Note: the PDK is modified. The flow below ran on IHP SG13G2 with a modified .lib file, in which the cells' delays, pin capacitances and power were randomly rescaled. The results are therefore not those of the original IHP SG13G2. The other PDK files (.lef, .gds, wire RC) are unchanged.

==> src/rtl/cpu_pkg.sv <==
// Shared CPU pipeline definitions: default widths, the NOP bubble encoding and
// the IF/ID bundle type seen by decode.
package cpu_pkg;

  localparam int DEF_ADDR_W  = 64;
  localparam int DEF_INSTR_W = 32;
  localparam int DEF_CNT_W   = 16;

  // Bubble encoding. Decode still has to gate on valid, not on this pattern.
  localparam logic [DEF_INSTR_W-1:0] DEF_NOP_INSTR = 32'hD503201F;

  typedef struct packed {
    logic [DEF_ADDR_W-1:0]  pc;
    logic [DEF_ADDR_W-1:0]  pc_plus4;
    logic [DEF_INSTR_W-1:0] instr;
    logic                   valid;
  } if_id_t;

  // Next value of a counter that sticks at all-ones instead of wrapping.
  function automatic logic [DEF_CNT_W-1:0] satInc(input logic [DEF_CNT_W-1:0] v);
    return (v == '1) ? v : v + 1'b1;
  endfunction

endpackage

==> src/rtl/pipe_reg.sv <==
// Register bank with load enable and synchronous clear to a fixed value.
module pipe_reg
  import cpu_pkg::*;
#(
  parameter int               WIDTH   = 1,
  parameter logic [WIDTH-1:0] CLR_VAL = '0
) (
  input  logic             clk,
  input  logic             clr,
  input  logic             en,
  input  logic [WIDTH-1:0] d,
  output logic [WIDTH-1:0] q
);

  // Clear wins over load; neither means hold.
  always_ff @(posedge clk) begin
    if (clr)     q <= CLR_VAL;
    else if (en) q <= d;
  end

endmodule

==> src/rtl/sat_counter.sv <==
// Unsigned event counter that saturates at all-ones.
module sat_counter
  import cpu_pkg::*;
#(
  parameter int CNT_W = DEF_CNT_W
) (
  input  logic             clk,
  input  logic             clr,
  input  logic             inc,
  output logic [CNT_W-1:0] cnt
);

  // Count up on inc, stop at the maximum so debug reads never wrap to small values.
  always_ff @(posedge clk) begin
    if (clr)                    cnt <= '0;
    else if (inc && cnt != '1)  cnt <= cnt + 1'b1;
  end

endmodule

==> src/rtl/if_id_pipe_reg.sv <==
// IF/ID boundary: registers fetched PC, PC+4 and instruction for decode, with
// hazard stall (hold), branch flush (NOP bubble) and saturating debug counters.
module if_id_pipe_reg
  import cpu_pkg::*;
#(
  parameter int                 ADDR_W    = DEF_ADDR_W,
  parameter int                 INSTR_W   = DEF_INSTR_W,
  parameter int                 CNT_W     = DEF_CNT_W,
  parameter logic [INSTR_W-1:0] NOP_INSTR = INSTR_W'(DEF_NOP_INSTR)
) (
  input  logic               clk,
  input  logic               rst,
  input  logic [ADDR_W-1:0]  if_pc,
  input  logic [ADDR_W-1:0]  if_pc_plus4,
  input  logic [INSTR_W-1:0] if_instr,
  input  logic               if_valid,
  input  logic               stall,
  input  logic               flush,
  output logic [ADDR_W-1:0]  id_pc,
  output logic [ADDR_W-1:0]  id_pc_plus4,
  output logic [INSTR_W-1:0] id_instr,
  output logic               id_valid,
  output logic [CNT_W-1:0]   stall_cnt,
  output logic [CNT_W-1:0]   flush_cnt
);

  // Priority rst > flush > stall > load. Both rst and flush clear the stage,
  // so the banks only need one clear and one load enable.
  logic clrStage, loadStage, stallInc, flushInc;
  logic [INSTR_W-1:0] nextInstr;

  assign clrStage  = rst | flush;
  assign loadStage = ~stall;
  assign stallInc  = ~rst & ~flush & stall;
  // Only count flushes that actually squash an instruction.
  assign flushInc  = ~rst & flush & (id_valid | if_valid);
  // An invalid fetch still loads its PC fields but presents a bubble encoding.
  assign nextInstr = if_valid ? if_instr : NOP_INSTR;

  pipe_reg #(.WIDTH(ADDR_W), .CLR_VAL('0)) uPc (
    .clk(clk), .clr(clrStage), .en(loadStage), .d(if_pc), .q(id_pc)
  );

  pipe_reg #(.WIDTH(ADDR_W), .CLR_VAL('0)) uPcPlus4 (
    .clk(clk), .clr(clrStage), .en(loadStage), .d(if_pc_plus4), .q(id_pc_plus4)
  );

  pipe_reg #(.WIDTH(INSTR_W), .CLR_VAL(NOP_INSTR)) uInstr (
    .clk(clk), .clr(clrStage), .en(loadStage), .d(nextInstr), .q(id_instr)
  );

  pipe_reg #(.WIDTH(1), .CLR_VAL(1'b0)) uValid (
    .clk(clk), .clr(clrStage), .en(loadStage), .d(if_valid), .q(id_valid)
  );

  sat_counter #(.CNT_W(CNT_W)) uStallCnt (
    .clk(clk), .clr(rst), .inc(stallInc), .cnt(stall_cnt)
  );

  sat_counter #(.CNT_W(CNT_W)) uFlushCnt (
    .clk(clk), .clr(rst), .inc(flushInc), .cnt(flush_cnt)
  );

endmodule
==> config.mk <==
export PLATFORM = ihp-sg13g2
export DESIGN_NAME = if_id_pipe_reg
export DESIGN_NICKNAME = d
export VERILOG_FILES = /design/src/rtl/cpu_pkg.sv /design/src/rtl/pipe_reg.sv /design/src/rtl/sat_counter.sv /design/src/rtl/if_id_pipe_reg.sv
export SDC_FILE = /design/constraint.sdc
export NUM_CORES = 1
export LEC_CHECK = 0
export ABC_AREA = 1
export BUFFER_PORTS_ARGS = -buffer_cell sg13g2_buf_1
export CORE_UTILIZATION = 47
export DETAILED_ROUTE_END_ITERATION = 7
export LIB_FILES = /design/modified/sg13g2_stdcell_typ_1p20V_25C.lib
export PLACE_DENSITY = 0.75
export SYNTH_ARGS = -nofsm -noshare
export SYNTH_HDL_FRONTEND = slang
export SYNTH_HIERARCHICAL = 1
export SYNTH_SLANG_ARGS = --single-unit
==> constraint.sdc <==
create_clock -name clk -period 2.4 [get_ports clk]
set_input_delay 0.48 -clock clk [delete_from_list [all_inputs] [get_ports clk]]
set_output_delay 0.48 -clock clk [all_outputs]
set_load 0.005 [all_outputs]
==> ihp-sg13g2_excerpts/config.mk <==
# Some lines of ihp-sg13g2/config.mk
# The design's config.mk overrides what is set with ?=.
export DONT_USE_CELLS += \
sg13g2_lgcp_1 \
sg13g2_sighold \
sg13g2_slgcp_1 \
sg13g2_dfrbp_2
export IO_PLACER_V ?= Metal2
export IO_PLACER_H ?= Metal3
export MIN_ROUTING_LAYER    ?= Metal2
export MAX_ROUTING_LAYER    ?= Metal5
==> ihp-sg13g2_excerpts/tech.lef <==
# Some lines of ihp-sg13g2/lef/sg13g2_tech.lef
LAYER Metal1
  TYPE ROUTING ;
  DIRECTION HORIZONTAL ;
  PITCH 0.42 ;
  WIDTH 0.16 ;
END Metal1
LAYER Metal2
  TYPE ROUTING ;
  DIRECTION VERTICAL ;
  PITCH 0.48 ;
  WIDTH 0.20 ;
END Metal2
LAYER Metal3
  TYPE ROUTING ;
  DIRECTION HORIZONTAL ;
  PITCH 0.42 ;
  WIDTH 0.20 ;
END Metal3
LAYER Metal4
  TYPE ROUTING ;
  DIRECTION VERTICAL ;
  PITCH 0.48 ;
  WIDTH 0.20 ;
END Metal4
LAYER Metal5
  TYPE ROUTING ;
  DIRECTION HORIZONTAL ;
  PITCH 0.42 ;
  WIDTH 0.20 ;
END Metal5
# Some lines of ihp-sg13g2/lef/sg13g2_stdcell.lef
SITE CoreSite
  CLASS CORE ;
  SIZE 0.48 BY 3.78 ;
END CoreSite
==> ihp-sg13g2_excerpts/setRC.tcl <==
# Some lines of ihp-sg13g2/setRC.tcl
# Resistance in kohm and capacitance in pF, per um of wire. Final timing uses extracted values instead.
set_layer_rc -layer Metal2 -resistance 2.53519E-03 -capacitance 1.69121E-04
set_layer_rc -layer Metal3 -resistance 1.54329E-03 -capacitance 1.82832E-04
set_layer_rc -layer Metal4 -resistance 6.31424E-04 -capacitance 1.66454E-04
set_layer_rc -layer Metal5 -resistance 6.84051E-04 -capacitance 8.57431E-05
set_wire_rc -signal -resistance 2.07259E-03 -capacitance 1.73072E-04
set_wire_rc -clock -resistance 2.48603E-03 -capacitance 1.44812E-04
==> ihp-sg13g2_excerpts/modified/cells.lib <==
/* Modified .lib (not the original IHP SG13G2 values) */
/* Excerpt of the modified library that the flow read. Cells: for some kinds of gate, the type with
   the most total area after synthesis (run 1). Some cells of the worst setup path after layout (run
   1) are included. Some of that path's arcs have their delay table, with only the index points near
   the path's slews and loads. The other tables are samples, cut to their first index points. Other
   cells, attributes and tables are omitted. */
/* /design/modified/sg13g2_stdcell_typ_1p20V_25C.lib (modified) */
library (sg13g2_stdcell_typ_1p20V_25C) {
  delay_model : table_lookup;
  capacitive_load_unit (1,pf);
  leakage_power_unit : "1pW";
  time_unit : "1ns";
  voltage_unit : "1V";
  nom_voltage : 1.2;
  power_lut_template (POWER_7x7ds1) {
    variable_1 : input_transition_time;
    variable_2 : total_output_net_capacitance;
  }
  lu_table_template (TIMING_DELAY_7x7ds1) {
    variable_1 : input_net_transition;
    variable_2 : total_output_net_capacitance;
  }
  power_lut_template (passive_POWER_7x1ds1) {
    variable_1 : input_transition_time;
  }
  cell (sg13g2_a21oi_1) {
    area : 9.072;
    pin (Y) {
      direction : "output";
      function : "!((A1*A2)+B1)";
      max_capacitance : 0.3;
      timing () {
        related_pin : "A1";
        timing_sense : negative_unate;
        timing_type : combinational;
        cell_rise (TIMING_DELAY_7x7ds1) {
          index_1 ("0.0186, 0.0966, 0.174");
          index_2 ("0.001, 0.0234");
          values ( \
            "0.0309607, 0.117944", \
            "0.0479475, 0.139367", \
            "0.0572462, 0.157378" \
          );
        }
      }
    }
    pin (A1) {
      direction : "input";
      capacitance : 0.00298378;
    }
    pin (A2) {
      direction : "input";
      capacitance : 0.003019;
    }
    pin (B1) {
      direction : "input";
      capacitance : 0.00284951;
    }
  }
  cell (sg13g2_a21oi_2) {
    area : 14.5152;
    cell_leakage_power : 187.736;
    pin (Y) {
      direction : "output";
      function : "!((A1*A2)+B1)";
      max_capacitance : 0.6;
      internal_power () {
        related_pin : "B1";
        rise_power (POWER_7x7ds1) {
          index_1 ("0.0186, 0.0966");
          index_2 ("0.001, 0.0468, 0.078");
          values ( \
            "0.0044445, 0.00546698, 0.00538365", \
            "0.00443076, 0.00502472, 0.00497176" \
          );
        }
      }
    }
    pin (A1) {
      direction : "input";
      capacitance : 0.00575491;
    }
    pin (A2) {
      direction : "input";
      capacitance : 0.00601948;
    }
    pin (B1) {
      direction : "input";
      capacitance : 0.00558371;
    }
  }
  cell (sg13g2_buf_1) {
    area : 7.2576;
    pin (X) {
      direction : "output";
      function : "A";
      max_capacitance : 0.3;
      timing () {
        related_pin : "A";
        timing_sense : positive_unate;
        timing_type : combinational;
        cell_rise (TIMING_DELAY_7x7ds1) {
          index_1 ("0.0186, 0.0966");
          index_2 ("0.001, 0.0234");
          values ( \
            "0.054671, 0.126847", \
            "0.0912717, 0.164151" \
          );
        }
      }
    }
    pin (A) {
      direction : "input";
      capacitance : 0.00151647;
    }
  }
  cell (sg13g2_buf_16) {
    area : 45.36;
    cell_leakage_power : 609.572;
    pin (X) {
      direction : "output";
      function : "A";
      max_capacitance : 4.8;
    }
    pin (A) {
      direction : "input";
      capacitance : 0.0114234;
    }
  }
  cell (sg13g2_dfrbpq_1) {
    area : 48.9888;
    cell_leakage_power : 260.363;
    pin (Q) {
      direction : "output";
      function : "IQ";
      max_capacitance : 0.3;
      timing () {
        related_pin : "CLK";
        timing_sense : non_unate;
        timing_type : rising_edge;
        cell_rise (TIMING_DELAY_7x7ds1) {
          index_1 ("0.0186, 0.0966, 0.174");
          index_2 ("0.001, 0.0234, 0.039");
          values ( \
            "0.15006, 0.212694, 0.254277", \
            "0.186128, 0.249314, 0.291009", \
            "0.21077, 0.27384, 0.315524" \
          );
        }
      }
    }
    pin (CLK) {
      direction : "input";
      capacitance : 0.00191108;
      internal_power () {
        rise_power (passive_POWER_7x1ds1) {
          index_1 ("0.0186, 0.0966, 0.174");
          values ( \
            "0.0108259, 0.0104473, 0.0104732" \
          );
        }
      }
    }
    pin (D) {
      direction : "input";
      capacitance : 0.000979538;
    }
    pin (RESET_B) {
      direction : "input";
      capacitance : 0.0035098;
    }
    ff (IQ,IQN) {
      clear : "RESET_B'";
      clocked_on : "CLK";
      next_state : "D";
    }
  }
  cell (sg13g2_inv_1) {
    area : 5.4432;
    cell_leakage_power : 47.8824;
    pin (Y) {
      direction : "output";
      function : "!(A)";
      max_capacitance : 0.3;
      timing () {
        related_pin : "A";
        timing_sense : negative_unate;
        timing_type : combinational;
        cell_rise (TIMING_DELAY_7x7ds1) {
          index_1 ("0.0186, 0.0966, 0.174");
          index_2 ("0.001, 0.0234, 0.039");
          values ( \
            "0.0148066, 0.0611258, 0.0922586", \
            "0.02868, 0.0917129, 0.124086", \
            "0.0356107, 0.115942, 0.152091" \
          );
        }
      }
    }
    pin (A) {
      direction : "input";
      capacitance : 0.00235131;
    }
  }
  cell (sg13g2_nand2_1) {
    area : 7.2576;
    pin (Y) {
      direction : "output";
      function : "!(A*B)";
      max_capacitance : 0.3;
      timing () {
        related_pin : "A";
        timing_sense : negative_unate;
        timing_type : combinational;
        cell_fall (TIMING_DELAY_7x7ds1) {
          index_1 ("0.0186, 0.0966, 0.174");
          index_2 ("0.001, 0.0234");
          values ( \
            "0.019597, 0.0806923", \
            "0.0344053, 0.107639", \
            "0.0427523, 0.130779" \
          );
        }
      }
    }
    pin (A) {
      direction : "input";
      capacitance : 0.00230874;
    }
    pin (B) {
      direction : "input";
      capacitance : 0.0023825;
    }
  }
  cell (sg13g2_nand2_2) {
    area : 10.8864;
    cell_leakage_power : 104.387;
    pin (Y) {
      direction : "output";
      function : "!(A*B)";
      max_capacitance : 0.6;
      internal_power () {
        related_pin : "B";
        rise_power (POWER_7x7ds1) {
          index_1 ("0.0186, 0.0966");
          index_2 ("0.001, 0.0468, 0.078");
          values ( \
            "0.0039911, 0.00433609, 0.00427692", \
            "0.00369986, 0.00405203, 0.00409531" \
          );
        }
      }
    }
    pin (A) {
      direction : "input";
      capacitance : 0.0044733;
    }
    pin (B) {
      direction : "input";
      capacitance : 0.0045705;
    }
  }
  cell (sg13g2_nand3_1) {
    area : 9.072;
    pin (Y) {
      direction : "output";
      function : "!(A*B*C)";
      max_capacitance : 0.3;
      timing () {
        related_pin : "B";
        timing_sense : negative_unate;
        timing_type : combinational;
        cell_fall (TIMING_DELAY_7x7ds1) {
          index_1 ("0.0966, 0.174, 0.3294");
          index_2 ("0.001, 0.0234, 0.039");
          values ( \
            "0.0515456, 0.144992, 0.205748", \
            "0.062684, 0.165497, 0.227313", \
            "0.0777023, 0.200543, 0.267158" \
          );
        }
      }
    }
    pin (A) {
      direction : "input";
      capacitance : 0.00230382;
    }
    pin (B) {
      direction : "input";
      capacitance : 0.00240759;
    }
    pin (C) {
      direction : "input";
      capacitance : 0.00238334;
    }
  }
  cell (sg13g2_nand4_1) {
    area : 10.8864;
    pin (Y) {
      direction : "output";
      function : "!(A*B*C*D)";
      max_capacitance : 0.3;
      timing () {
        related_pin : "A";
        timing_sense : negative_unate;
        timing_type : combinational;
        cell_fall (TIMING_DELAY_7x7ds1) {
          index_1 ("0.0186, 0.0966");
          index_2 ("0.001, 0.0234, 0.039");
          values ( \
            "0.0371424, 0.153537, 0.233165", \
            "0.0541345, 0.175176, 0.255102" \
          );
        }
      }
    }
    pin (A) {
      direction : "input";
      capacitance : 0.00229682;
    }
    pin (B) {
      direction : "input";
      capacitance : 0.00240827;
    }
    pin (C) {
      direction : "input";
      capacitance : 0.00242326;
    }
    pin (D) {
      direction : "input";
      capacitance : 0.00239947;
    }
  }
  cell (sg13g2_nor2_1) {
    area : 7.2576;
    cell_leakage_power : 76.2896;
    pin (Y) {
      direction : "output";
      function : "!(A+B)";
      max_capacitance : 0.3;
      timing () {
        related_pin : "A";
        timing_sense : negative_unate;
        timing_type : combinational;
        cell_rise (TIMING_DELAY_7x7ds1) {
          index_1 ("0.0186, 0.0966");
          index_2 ("0.001, 0.0234");
          values ( \
            "0.039431, 0.162542", \
            "0.061674, 0.191798" \
          );
        }
      }
    }
    pin (A) {
      direction : "input";
      capacitance : 0.00249336;
    }
    pin (B) {
      direction : "input";
      capacitance : 0.00239363;
    }
  }
  cell (sg13g2_o21ai_1) {
    area : 9.072;
    cell_leakage_power : 77.2504;
    pin (Y) {
      direction : "output";
      function : "!((A1+A2)*B1)";
      max_capacitance : 0.3;
      timing () {
        related_pin : "A1";
        timing_sense : negative_unate;
        timing_type : combinational;
        cell_rise (TIMING_DELAY_7x7ds1) {
          index_1 ("0.0186, 0.0966");
          index_2 ("0.001, 0.0234");
          values ( \
            "0.0441154, 0.147594", \
            "0.0629299, 0.168981" \
          );
        }
      }
    }
    pin (A1) {
      direction : "input";
      capacitance : 0.00249495;
    }
    pin (A2) {
      direction : "input";
      capacitance : 0.00247204;
    }
    pin (B1) {
      direction : "input";
      capacitance : 0.00237513;
    }
  }
  cell (sg13g2_tiehi) {
    area : 7.2576;
    cell_leakage_power : 42.9689;
    pin (L_HI) {
      direction : "output";
      function : "1";
    }
  }
  cell (sg13g2_xnor2_1) {
    area : 14.5152;
    cell_leakage_power : 99.3312;
    pin (Y) {
      direction : "output";
      function : "!(A^B)";
      max_capacitance : 0.3;
      timing () {
        related_pin : "A";
        timing_sense : non_unate;
        timing_type : combinational;
        cell_rise (TIMING_DELAY_7x7ds1) {
          index_1 ("0.0186, 0.0966");
          index_2 ("0.001, 0.0234");
          values ( \
            "0.041341, 0.141675", \
            "0.0622727, 0.166123" \
          );
        }
      }
    }
    pin (A) {
      direction : "input";
      capacitance : 0.00556557;
    }
    pin (B) {
      direction : "input";
      capacitance : 0.00503743;
    }
  }
}
(results with the modified .lib)
-- Cells and area after synthesis (run 1), for the excerpt's cell types
- cells by type (cell type ; count ; area (um^2)):
    dfrbpq_1 ; 193 ; 9454.8
    a21oi_2 ; 140 ; 2032.1
    nand2_2 ; 161 ; 1752.7
    nand2_1 ; 240 ; 1741.8
    buf_16 ; 22 ; 997.9
    nand3_1 ; 52 ; 471.7
    inv_1 ; 59 ; 321.1
    a21oi_1 ; 33 ; 299.4
    xnor2_1 ; 8 ; 116.1
    nand4_1 ; 8 ; 87.1
    nor2_1 ; 10 ; 72.6
    buf_1 ; 6 ; 43.5
    tiehi ; 6 ; 43.5
    o21ai_1 ; 2 ; 18.1
    types not in the excerpt (10) ; 86 ; 1144.9
    total ; 1026 ; 18597.6

-- Worst setup path after layout (run 1), arc by arc
Extracted parasitics: loads include the wires, and delays are computed at the effective capacitance, not at the whole load.
- path type: register -> register
- clock arrival at the launching flip-flop: 0.3552 ns
- arc by arc (cell type ; arc ; edge in and out ; wire delay to the input (ns) ; input transition (ns) ; fanout ; load capacitance (pF) ; cell delay (ns)):
    dfrbpq_1 ; CLK -> Q ; rise -> rise ; 0.0000 ; 0.0276 ; 5 ; 0.0256 ; 0.2227
    nand3_1 ; B -> Y ; rise -> fall ; 0.0003 ; 0.1055 ; 3 ; 0.0122 ; 0.1002
    inv_1 ; A -> Y ; fall -> rise ; 0.0001 ; 0.0837 ; 1 ; 0.0038 ; 0.0339
    nand4_1 ; A -> Y ; rise -> fall ; 0.0000 ; 0.0259 ; 3 ; 0.0096 ; 0.0835
    inv_1 ; A -> Y ; fall -> rise ; 0.0000 ; 0.0907 ; 1 ; 0.0032 ; 0.0338
    nand4_1 ; A -> Y ; rise -> fall ; 0.0000 ; 0.0256 ; 3 ; 0.0119 ; 0.0954
    inv_1 ; A -> Y ; fall -> rise ; 0.0001 ; 0.1051 ; 1 ; 0.0037 ; 0.0372
    nand4_1 ; A -> Y ; rise -> fall ; 0.0000 ; 0.0284 ; 3 ; 0.0151 ; 0.1130
    inv_1 ; A -> Y ; fall -> rise ; 0.0003 ; 0.1272 ; 2 ; 0.0074 ; 0.0514
    nand4_1 ; A -> Y ; rise -> fall ; 0.0001 ; 0.0402 ; 2 ; 0.0056 ; 0.0661
    buf_1 ; A -> X ; fall -> fall ; 0.0000 ; 0.0658 ; 8 ; 0.0322 ; 0.1628
    buf_1 ; A -> X ; fall -> fall ; 0.0003 ; 0.1159 ; 8 ; 0.0315 ; 0.1818
    nand2_2 ; A -> Y ; fall -> rise ; 0.0006 ; 0.1140 ; 5 ; 0.0166 ; 0.0478
    buf_1 ; A -> X ; rise -> rise ; 0.0001 ; 0.0379 ; 5 ; 0.0196 ; 0.1234
    nand2_1 ; A -> Y ; rise -> fall ; 0.0004 ; 0.0959 ; 1 ; 0.0042 ; 0.0446
    a21oi_1 ; A1 -> Y ; fall -> rise ; 0.0000 ; 0.0317 ; 1 ; 0.0030 ; 0.0418
- arrival: 1.7970 ns
- data required time: 2.6412 ns
- path slack: 0.8442 ns

(results with the modified .lib)
==> results of run 1 <==
[sequential cells by signal, indices dropped and copies added (netlist names)]
signal         count
uInstr/q          32
uPc/q             64
uPcPlus4/q        64
uStallCnt/cnt     16
uFlushCnt/cnt     16
uValid/q           1
[layout by cell type, fill, tap and decap left out]
master and n:
a21o_1 2, a21oi_1 33, a21oi_2 140, buf_1 452
buf_16 16, buf_2 8, buf_8 33, dfrbpq_1 193
inv_1 59, inv_2 18, inv_4 2, inv_8 1
nand2_1 240, nand2_2 161, nand2b_1 17, nand3_1 52
nand4_1 8, nor2_1 10, nor2b_1 2, o21ai_1 2
tiehi 193, xnor2_1 8, xor2_1 6
[cell type report]
| type | count | area (um2) | share of cell area [%] |
|---|---|---|---|
| repair buffers | 459 | 3340 | 14.5 |
| clock buffers | 50 | 1510 | 6.56 |
| multi-input cells | 681 | 6880 | 29.8 |
| tie cells | 193 | 1400 | 6.07 |
| flip-flops and latches | 193 | 9450 | 41.0 |
| inverters | 80 | 492 | 2.13 |
[per-stage QoR]
stage / cell area (um2) / utilization [%]
2_1_floorplan: 20000 / -
6_report: 23100 / 59.2
3_5_place_dp: 21600 / 55.4
3_3_place_gp: 21600 / 55.4
5_1_grt: 23100 / 59.2
4_1_cts: 23100 / 59.2
[synth_stat cells (all sizes together)]
library cell	instances	share of area, %
nand2	401	19
nand2b	17	0.83
xor2	6	0.47
nor2b	2	0.098
a21oi	173	13
a21o	2	0.14
buf	66	9.3
nand3	52	2.5
o21ai	2	0.098
tiehi	6	0.23
nand4	8	0.47
xnor2	8	0.62
dfrbpq	193	51
nor2	10	0.39
inv	80	2.6
[path summary, 6_finish.rpt]
check                                startpoint                        endpoint  slack (ns)
hold / removal           uPc/q[15]$_SDFFE_PP0P_          uPc/q[15]$_SDFFE_PP0P_        0.25
setup / recovery  uStallCnt/cnt[1]$_SDFFE_PP0P_  uStallCnt/cnt[12]$_SDFFE_PP0P_        0.84
hold reg to reg          uPc/q[15]$_SDFFE_PP0P_          uPc/q[15]$_SDFFE_PP0P_        0.25
setup reg to reg  uStallCnt/cnt[1]$_SDFFE_PP0P_  uStallCnt/cnt[12]$_SDFFE_PP0P_        0.84
[worst max-delay path: stages, from the launching register on]
cell      delay [ns]
dfrbpq_1        0.22
nand3_1         0.10
inv_1           0.03
nand4_1         0.08
inv_1           0.03
nand4_1         0.10
inv_1           0.04
nand4_1         0.11
inv_1           0.05
nand4_1         0.07
buf_1           0.16
buf_1           0.18
nand2_2         0.05
buf_1           0.12
nand2_1         0.04
a21oi_1         0.04
[report_power, final]
group          internal, mW  switching, mW
logic                 0.202          0.260
clock network          2.92          0.758
registers              4.34         0.0260
[layer usage]
layer,up-vias,GRT usage (%),wire (um)
Metal5,-,0,0
Metal4,0,0.167,637
Metal3,82,14.5,16800
Metal2,3611,24.2,21700
Metal1,4459,-,-
[cells by family after synthesis]
| kind of cell | after synthesis | synth area share (%) |
|---|---|---|
| simple gates | 490 | 23.1 |
| other cells | 6 | 0.234 |
| xor+xnor | 14 | 1.09 |
| flops | 193 | 50.8 |
| buf+inv | 146 | 12.0 |
| compound gates | 177 | 12.8 |
==> out/results.txt, run 1 <==
Of the synthesized area, sequential elements account for 50.8%. For this run the aggregate overflow at the end of global routing stands at 0. For the number of slew-limit violations in the final report, the log shows 0. TritonCTS built the clock tree. The tightest slew margin relative to the limit is 89.0%, and the post-CTS setup buffer count is 0. The tools report the post-CTS resize count as 0. In this run the core area contains 52 standard-cell rows. Once the floorplan was initialized, standard cells occupied 47.7% of the core. Setup repair after global routing left no endpoint under its margin. Minimum period implied by the final worst setup slack: 1.56 ns. Startpoint-to-endpoint class of the critical path: reg2reg.

The number of cells on the worst reg-to-reg path is 15. Count of final hold-check violations: 0. The die boundary height works out to 234 um. The region available for standard cell placement spans 39000 um2. The hold slack was 0.248 ns.

Static timing analysis puts the maximum clock frequency at 643 MHz. Counting tap cells, the placed design contains a total of 1606 instances. In the routed design, unresolved DRC markers number 0. The detail route stage leaves a number of antenna-violating nets equal to 0.

The number of global-route vias before repair came out at 8781. The run gives 0 as the initial antenna violation count. Once routing completed, OpenROAD measured the worst setup slack at 0.844 ns. The tools report the element type at the critical path end as a register. In this run, CTS created clock tree buffers numbering 49. The growth of design area from synthesis to finish works out to 24.1%.

The run gives 501 as the DRC marker count from the first detailed-route iteration. The run gives 0 as the count of inserted tapcells. The total number of vias was 8152; the total setup violations reported at the end of the flow was 0.

Wires add up to 39.1 mm. The global-route wire length before repair came out at 60.1 mm. The worst hold path belongs to the class reg2reg. The mean number of vias per cell is 4.92, and the transition at the pin with the smallest max-transition slack is 0.275 ns.

The number of buffers added on ports was 357; the horizontal die dimension was 234 um. The repair_antennas step left the layout with diodes totalling 0. The area of the die was 54700 um2.

For the total routing resource utilization after global routing, the log shows 9.47%. The TritonCTS sink count came out at 193. The worst hold path passes through 2 cells. The tools report the arrival time of the worst setup path as 1.80 ns.

The mapped netlist covers 18600 um2. For this run, the number of standard cells in the final layout without fillers is 1656. The run gives 0.579 as the placer's final routability congestion estimate. Averaged over all synthesized cells, the footprint is 18.1 um2. Setup total negative slack on the finished layout was measured at 0 ns.

The routed length per instance works out to 23.6 um. The H-tree was split into 5 levels. The power density over cell area is 369 nW/um2, and the count of fill cells added during filler insertion is 2099.

Cells with a size suffix above 1 make up 22.9% of the layout. Entering global routing, the biggest net connects 17 pins. Clock-pin slew was measured on the worst setup and hold paths at 0.03 ns. The analysis attributes to cell leakage a power of 772 nW.

After layout, the design draws a total of 8.51 mW. The flow ran to the end, but the final reports show violations. Counting flops and latches in the post-synthesis netlist gives 193.

The worst setup path is launched from a register. The worst clock skew on the final layout is 0.00486 ns. The checks that failed: max-fanout violations. The total iterations of the first detailed-routing run came out at 4.

The worst path uses 64.8% of the clock period. The tools report the max-cap check violation count as 0. During synthesis, Yosys emitted a total of 9 warnings.

The post-placement worst setup slack is 0.637 ns, and the maximum fanout along the worst path is 8. Unique cell type count in the Yosys netlist: 24. Clock tree synthesis selected as its root buffer the cell buf_8. Synthesis produced a netlist whose cell count is 1026.

The final layout contains 1822 nets. At the later pin of the worst-skew pair, clock insertion delay measures 0.36 ns. The detailed placer's ending HPWL came out at 32.9 mm. The hold buffer count at CTS is 0, and the number of buffers on the longest clock path is 3.

For this design the top-level I/O count stands at 358. Data on the critical path is required at its endpoint by 2.64 ns. The run gives 1 as the number of max-fanout violations in the final report.

VDD sags by at most 5.75 mV.
(Power assumes the default switching activity.)
==> run 2: changes to the inputs <==
==> constraint.sdc (replaced) <==
create_clock -name clk -period 1.6 [get_ports clk]
set_input_delay 0.32 -clock clk [delete_from_list [all_inputs] [get_ports clk]]
set_output_delay 0.32 -clock clk [all_outputs]
set_load 0.005 [all_outputs]
(results with the modified .lib)
==> out/results.txt, run 2 (synthesized netlist as in run 1, its figures left out) <==
At the worst endpoint, the required time is 1.84 ns. The total setup violations reported at the end of the flow came out at 0. The largest registers in the layout are uPc/q x64, uPcPlus4/q x64, uInstr/q x32. CTS built an H-tree with a depth of 5.

The first TritonRoute pass finished after 4 iterations. Across the placement rows, the number of tap cells is 0. Proportion of power drawn by combinational gates: 5.4%.

Total routing resource utilization after global routing: 9.47%. For this block, the via count after detailed routing is 8293. The clock-pin slew of the registers on the worst-case setup and hold paths is 0.03 ns, and the insertion delay to the later sink of the worst-skew pair is 0.35 ns. The count of final hold-check violations came out at 0. Commonest non-fill, non-tap cell in the layout: buf_1. The switching share of power was 12.5%; the routed length on Metal3 was 17.2 mm. The detail route stage leaves a number of antenna-violating nets equal to 0.

Adding up every negative setup slack in the final design gives 0 ns. The number of slew-limit violations in the final report was 0; the number of buffers on the longest clock path was 3. The checks that failed: max-fanout violations. Buffers inserted to repair hold after CTS numbered 0.

The post-route netlist has 22.7% of its cells at a drive strength greater than 1. The top cell types in the final layout, fill and taps aside, are buf_1 (462), nand2_1 (240), dfrbpq_1 (193), tiehi (193), nand2_2 (161). The clock net in this run drives a total of 193 sinks. The DRC marker count from the first detailed-route iteration came out at 479. STA classifies the critical path startpoint as a register. The routed design uses 760 um of Metal4 wire.

Summed over all nets, the switching power comes to 1.60 mW. The placer's final routability congestion estimate came out at 0.575. In this run, the clock network consumes 43.4% of the power. The worst-case IR drop observed on VDD is 14.2 mV. The flow ran to the end, but the final reports show violations. For the total internal power, the log shows 11.2 mW. The growth of design area from synthesis to finish was 24.4%; the routed length per instance was 23.7 um.

The initial antenna violation count is 0. The root buffer cell chosen for the clock tree is buf_8. Setup slack on the critical path of the routed design comes to 0.266 ns. After floorplanning, the core was divided into 52 placement rows. The tools report the area of the die as 54700 um2.

The number of gates resized after CTS was 0. The run gives 0 as the post-CTS setup buffer count. TritonCTS built the clock tree. For the number of max-fanout violations in the final report, the log shows 1. The count of boundary I/O pins is 358, and the final core utilization is 59.4%. Dividing the detail-routed via count by the number of cells gives 4.98.

The transition at the pin with the smallest max-transition slack is 0.274 ns. 0 antenna diodes ended up in the layout. The logs give 1.58 ns for the arrival time of the worst setup path and 89.1% for the tightest slew margin relative to the limit. The run gives 60.2 mm as the global-route wire length before repair.

The number of global-route vias before repair was 8780; the horizontal die dimension was 234 um. The number of buffers added on ports came out at 357. For this design the ratio of total power to cell area is 553 nW/um2. The standby leakage power is 770 nW. For the largest net degree at the start of global routing, the log shows 17.

For this run, design rule violations remaining after detail routing come to 0. The final worst-path cycle share works out to 83.3%. Startpoint-to-endpoint class of the critical path: reg2reg. For the final database, setup skew stands at 0.00603 ns.

The Metal2 routed wirelength after detailed routing was 21.5 mm. Summed over all layers, the routed wires come to 39.4 mm. The tightest min-delay check is of the in2reg type. Summed over all layers, the global routing overflow is 0.

After the last flow step, the layout net total stands at 1831. The maximum fanout along the worst path came out at 8. The smallest clock period supported by the final layout is computed as 1.33 ns.

Setup repair after global routing left no endpoint under its margin. The post-placement worst setup slack is 0.268 ns, and the max-cap check violation count is 0. The CTS buffer count came out at 49. The worst setup path is captured at a register. Of the total power, registers draw 51.1%. Once the floorplan was initialized, standard cells occupied 47.7% of the core. The die boundary height was 234 um; the floorplan core area was 39000 um2. The top achievable clock speed is 750 MHz, and the detailed placer's ending HPWL is 32.9 mm.
## run 2: cell count changes in the layout (fill, tap and decap cells not counted), sizes merged
cell	previous run	this run
buf	509	518
## run 2: path summary, 6_finish.rpt
path	start	end	slack, ns	cells after the start
worst max register to register	uFlushCnt/cnt[0]$_SDFFE_PP0P_	uFlushCnt/cnt[2]$_SDFFE_PP0P_	0.27	13
worst min-delay path	if_pc_plus4[61]	uPcPlus4/q[61]$_SDFFE_PP0P_	0.10	3
worst max-delay path	uFlushCnt/cnt[0]$_SDFFE_PP0P_	uFlushCnt/cnt[2]$_SDFFE_PP0P_	0.27	13
worst min register to register	uPcPlus4/q[0]$_SDFFE_PP0P_	uPcPlus4/q[0]$_SDFFE_PP0P_	0.25	2
## run 2: layout make-up
cell class | instances | area [um2]
repair buffers | 468 | 3410
multi-input cells | 681 | 6880
clock buffers | 50 | 1510
tie cells | 193 | 1400
flip-flops and latches | 193 | 9450
inverters | 80 | 492
fillers | 2091 | 15800
## run 2: metrics by stage
stage / hold WS [ns] / power (mW) / cell area (um2) / cells
final: 0.105 / 12.8 / 23100 / 1665
after floorplan: 0.237 / 7.16 / 20000 / 1213
after detailed placement: 0.240 / 7.30 / 21600 / 1615
after CTS: 0.0600 / 12.9 / 23100 / 1665
after global placement: 0.238 / 7.29 / 21600 / 1615
after global routing: 0.0668 / 13.2 / 23100 / 1665
## run 2: critical path: stages, from the launching register on
cell and delay (ns):
dfrbpq_1 0.22, nand3_1 0.09, inv_1 0.04, nand4_1 0.09, inv_1 0.04, nand4_1 0.11, inv_1 0.04, nand4_1 0.09
inv_1 0.04, nand4_1 0.16, buf_1 0.20, nand2_1 0.04, nand3_1 0.05, inv_1 0.02
## run 2: layer usage
layer | share of wire (%) | global-route usage, %
Metal5 | 0 | 0
Metal4 | 1.9 | 0.231
Metal2 | 54 | 23.6
Metal3 | 44 | 15.0
## run 2: power groups by stage
stage	combinational (mW)	clock (mW)	sequential, mW
floorplan	0.565	0	6.60
global placement	0.685	0	6.60
detailed placement	0.694	0	6.60
CTS	0.696	5.63	6.54
global route	0.778	5.85	6.55
finish	0.696	5.55	6.54
==> run 3: changes to the inputs <==
--- a/config.mk
+++ b/config.mk
@@ -5,12 +5,12 @@
 export SDC_FILE = /design/constraint.sdc
 export NUM_CORES = 1
 export LEC_CHECK = 0
-export ABC_AREA = 1
+export ABC_AREA = 0
 export BUFFER_PORTS_ARGS = -buffer_cell sg13g2_buf_1
 export CORE_UTILIZATION = 47
 export DETAILED_ROUTE_END_ITERATION = 7
 export LIB_FILES = /design/modified/sg13g2_stdcell_typ_1p20V_25C.lib
-export PLACE_DENSITY = 0.75
+export PLACE_DENSITY = 0.76
 export SYNTH_ARGS = -nofsm -noshare
 export SYNTH_HDL_FRONTEND = slang
 export SYNTH_HIERARCHICAL = 1
==> constraint.sdc (replaced) <==
create_clock -name clk -period 1.3 [get_ports clk]
set_input_delay 0.26 -clock clk [delete_from_list [all_inputs] [get_ports clk]]
set_output_delay 0.26 -clock clk [all_outputs]
set_load 0.005 [all_outputs]
(results with the modified .lib)
==> out/results.txt, run 3 <==
The per-instance average area after synthesis works out to 18.1 um2. The logs give 49 for the number of placement rows and 0 for the max-cap check violation count. Ranked by total cell area, the synthesized netlist is headed by dfrbpq_1 (57%), a21oi_1 (9.3%), nand2b_1 (8.9%), nand2_1 (6.9%), buf_8 (4.2%). Gates resized during post-CTS repair numbered 0. The total routing resource utilization after global routing was 9.88%. The initial antenna violation count was 0.

The initial core utilization came out at 47.9%. After floorplanning, the core was sized to cover 34900 um2. Worst min-delay path class: in2reg. The tools report the clock tree root driver cell as buf_8. Metal2 is the most crowded layer. Setup repair after global routing left no endpoint under its margin.

Counting instances, the worst hold path has a depth of 3. The number of different library cells used by synthesis comes to 29. Peak supply drop: 15.2 mV. The routed layout has 8075 vias. The count of fill cells added during filler insertion came out at 1806. The synthesis-stage register bit count works out to 193. For this run, design rule violations remaining after detail routing come to 0.

In the layout the commonest cells are buf_1 (460), dfrbpq_1 (193), tiehi (193), a21oi_1 (171), nand2b_1 (163). The number of slew-limit violations in the final report is 0, and the routed wire length is 37.6 mm. The top-area cell type share of the netlist area was 56.6%.

The die boundary height is 224 um, and the largest net degree at the start of global routing is 17. The largest registers in the layout are uPc/q x64, uPcPlus4/q x64, uInstr/q x32. The tools report the number of buffers on the longest clock path as 3.

The arrival time of the worst setup path is 1.33 ns, and the top achievable clock speed is 910 MHz. For this run, the slowest stage of the critical path takes 0.19 ns. Input and output buffers added on the ports amount to 357. The worst setup path is launched from a register. The run gives 0 as the count of final hold-check violations. Clock latency on the worst-skew pair, taken at its later pin, is 0.35 ns. Measured along the x axis, the die boundary spans 224 um. The clock-pin slew of the registers on the worst-case setup and hold paths was 0.03 ns; the power density over cell area was 717 nW/um2. Of the synthesized area, sequential elements account for 56.6%. The internal portion of the total power is 13.8 mW. Global routing used 0.304% of the available Metal4 tracks. Along the worst path, the maximum fanout reaches 4. The transition at the pin with the smallest max-transition slack was 0.322 ns. The run gives 0.600 as the placer's final routability congestion estimate.

The library cell used most frequently in the layout, excluding fill and tap cells, is buf_1. The checks that failed: max-fanout violations. Of the total power, registers draw 51.5%. The area of the die is 50000 um2, and the number of global-route vias before repair is 8364.

The tools report the proportion of power drawn by combinational gates as 5.0%. After clock tree synthesis, the setup repair step added 0 buffers. Measured in cells, the most critical reg-to-reg path has a length of 7. The TritonCTS sink count is 193, and the Metal2 track utilization from global routing is 24.4%. The run gives 639 nW as the standby leakage power. The fraction of Metal3 tracks used by global routing was 15.8%; the count of boundary I/O pins was 358.

After the last flow step, the layout net total stands at 1734. For this design the total switching power over the nets is 1.78 mW. Before antenna repair, the detailed router went through 4 iterations. The depth of the CTS H-tree was 5. For this run, the number of Yosys warnings is 9. The final worst-path cycle share was 84.5%; the global-route wire length before repair was 58.1 mm. For this run the aggregate overflow at the end of global routing stands at 0. Cell area after layout: 21800 um2. Walking the worst path, the cells encountered are nor2_1 -> nor3_1 -> buf_1 -> nand4_1 -> nor4_2 -> nand2_1 -> mux2_1. Netlist area before placement: 16700 um2. In this run the critical register-to-register path is captured at uFlushCnt/cnt[14]$_SDFFE_PP0P_. STA classifies the critical path endpoint as a register. The worst setup path is of the reg2reg kind. The routed length per instance is 24.0 um. For this design, the CTS-stage hold fixing added 0 buffers. For the CTS buffer count, the log shows 49. For this floorplan the total number of well-tap instances is 0. From synthesis to final layout, the design area changed by 30.2%. After routing, the total negative slack on setup checks comes to 0 ns. For hold timing, the worst endpoint is uPc/q[61]$_SDFFE_PP0P_.

The minimum period implied by the final worst setup slack works out to 1.10 ns. The library cell occupying the most area in the post-synthesis netlist is dfrbpq_1. The detailed placer's ending HPWL was 31.0 mm. The run gives 1 as the number of max-fanout violations in the final report. Net switching is 11.4% of the power.

The run gives 0 as the number of nets with antenna violations after detailed routing. The register-to-register setup slack is 0.20 ns, and the mean number of vias per cell is 5.15. The run gives 20200 um2 as the placed cell area. The startpoint identified for the worst hold timing path is if_pc[61].

The fraction of final layout cells sized beyond drive strength 1 works out to 4.15%. The run gives 87.1% as the tightest slew margin relative to the limit. The part of the total power dissipated in the clock network came out at 43.5%.

The flow ran to the end, but the final reports show violations. The total setup violations reported at the end of the flow was 0. In this run the critical register-to-register path is launched from uValid/q$_SDFFE_PP0P_. By count the netlist is led by dfrbpq_1 (193), a21oi_1 (171), nand2b_1 (163). The worst clock skew on the final layout is 0.00538 ns. The primary flip-flop cell chosen by synthesis mapping is dfrbpq_1. By instance count, the leading cell after synthesis is dfrbpq_1. The run gives 0 as the antenna cell count. For this design, the slowest cell found on the critical path is dfrbpq_1.

TritonCTS built the clock tree. The required time at the worst-slack endpoint was 1.53 ns. The instance count of the mapped netlist is 923. The first routing iteration left 372 violations.
-- run 3: cell types whose count changed in the layout (fill, tap and decap cells not counted), moves of 18 or more --
cell and change:
nand2_2 -161, nand2b_1 +146, a21oi_2 -139, a21oi_1 +138, nand2_1 -82, inv_1 -45
nand3_1 -38, and2_1 +27, mux2_1 +19, inv_2 -18, o21ai_1 +18
-- run 3: cells by family (layout without fill, tap and decap cells) --
family                 count (synthesis)  count (layout)  share of synthesized area (%)
AND/OR/NAND/NOR                      437             437                           22.6
AO/OA/AOI/OAI                        194             194                           10.6
flip-flops                           193             193                           56.6
buffers and inverters                 74             532                           7.82
multiplexers                          19              19                           2.06
other                                  6             193                          0.261
-- run 3: critical path, delay by kind of cell, from the launching register on --
| kind | cells | cell delay (ns) |
|---|---|---|
| DFF | 1 | 0.19 |
| buffers and inverters | 1 | 0.13 |
| muxes | 1 | 0.16 |
| and+or+nand+nor | 5 | 0.50 |
-- run 3: power by group through the flow --
stage	clock, mW	sequential (mW)	combinational [mW]
floorplan	0	8.10	0.565
global placement	0	8.10	0.747
detailed placement	0	8.11	0.761
CTS	6.88	8.04	0.765
global route	7.13	8.04	0.861
finish	6.79	8.04	0.772
-- run 3: metrics by stage --
step                      worst slack (ns)  util (%)  total power [mW]  hold WS (ns)  instances
after floorplan                      0.161         -              8.67         0.240       1110
final                                0.202      62.4              15.6        0.0460       1568
after detailed placement            -0.103      58.1              8.87         0.243       1518
after global placement              0.0276      58.0              8.85         0.239       1516
after global routing                0.0794      62.4              16.0       0.00616       1568
after CTS                            0.210      62.4              15.7        0.0131       1568
-- run 3: final cells by class --
type	count	area [um2]	area share (%)
Clock buffer	50	1510	6.96
Inverter	14	76.2	0.350
Multi-Input combinational cell	650	5900	27.1
Timing Repair Buffer	468	3410	15.7
Tie cell	193	1400	6.44
Sequential cell	193	9450	43.5
-- run 3: metal layers --
metal	vias up	wire length, um	share of wire, %
Metal1	4303	-	-
Metal3	137	16800	45
Metal5	-	0	0
Metal4	0	1080	2.9
Metal2	3635	19600	52
-- run 3: worst max path at each step --
| stage | from | end | slack, ns | depth (start not counted) |
|---|---|---|---|---|
| CTS | uValid/q$_SDFFE_PP0P_ | uFlushCnt/cnt[14]$_SDFFE_PP0P_ | 0.21 | 7 |
| detailed placement | stall | uPcPlus4/q[48]$_SDFFE_PP0P_ | -0.10 | 10 |
| finish | uValid/q$_SDFFE_PP0P_ | uFlushCnt/cnt[14]$_SDFFE_PP0P_ | 0.20 | 7 |
| global placement | rst | uPc/q[24]$_SDFFE_PP0P_ | 0.03 | 7 |
| floorplan | if_valid | uFlushCnt/cnt[7]$_SDFFE_PP0P_ | 0.16 | 8 |
| global route | uValid/q$_SDFFE_PP0P_ | uFlushCnt/cnt[14]$_SDFFE_PP0P_ | 0.08 | 7 |
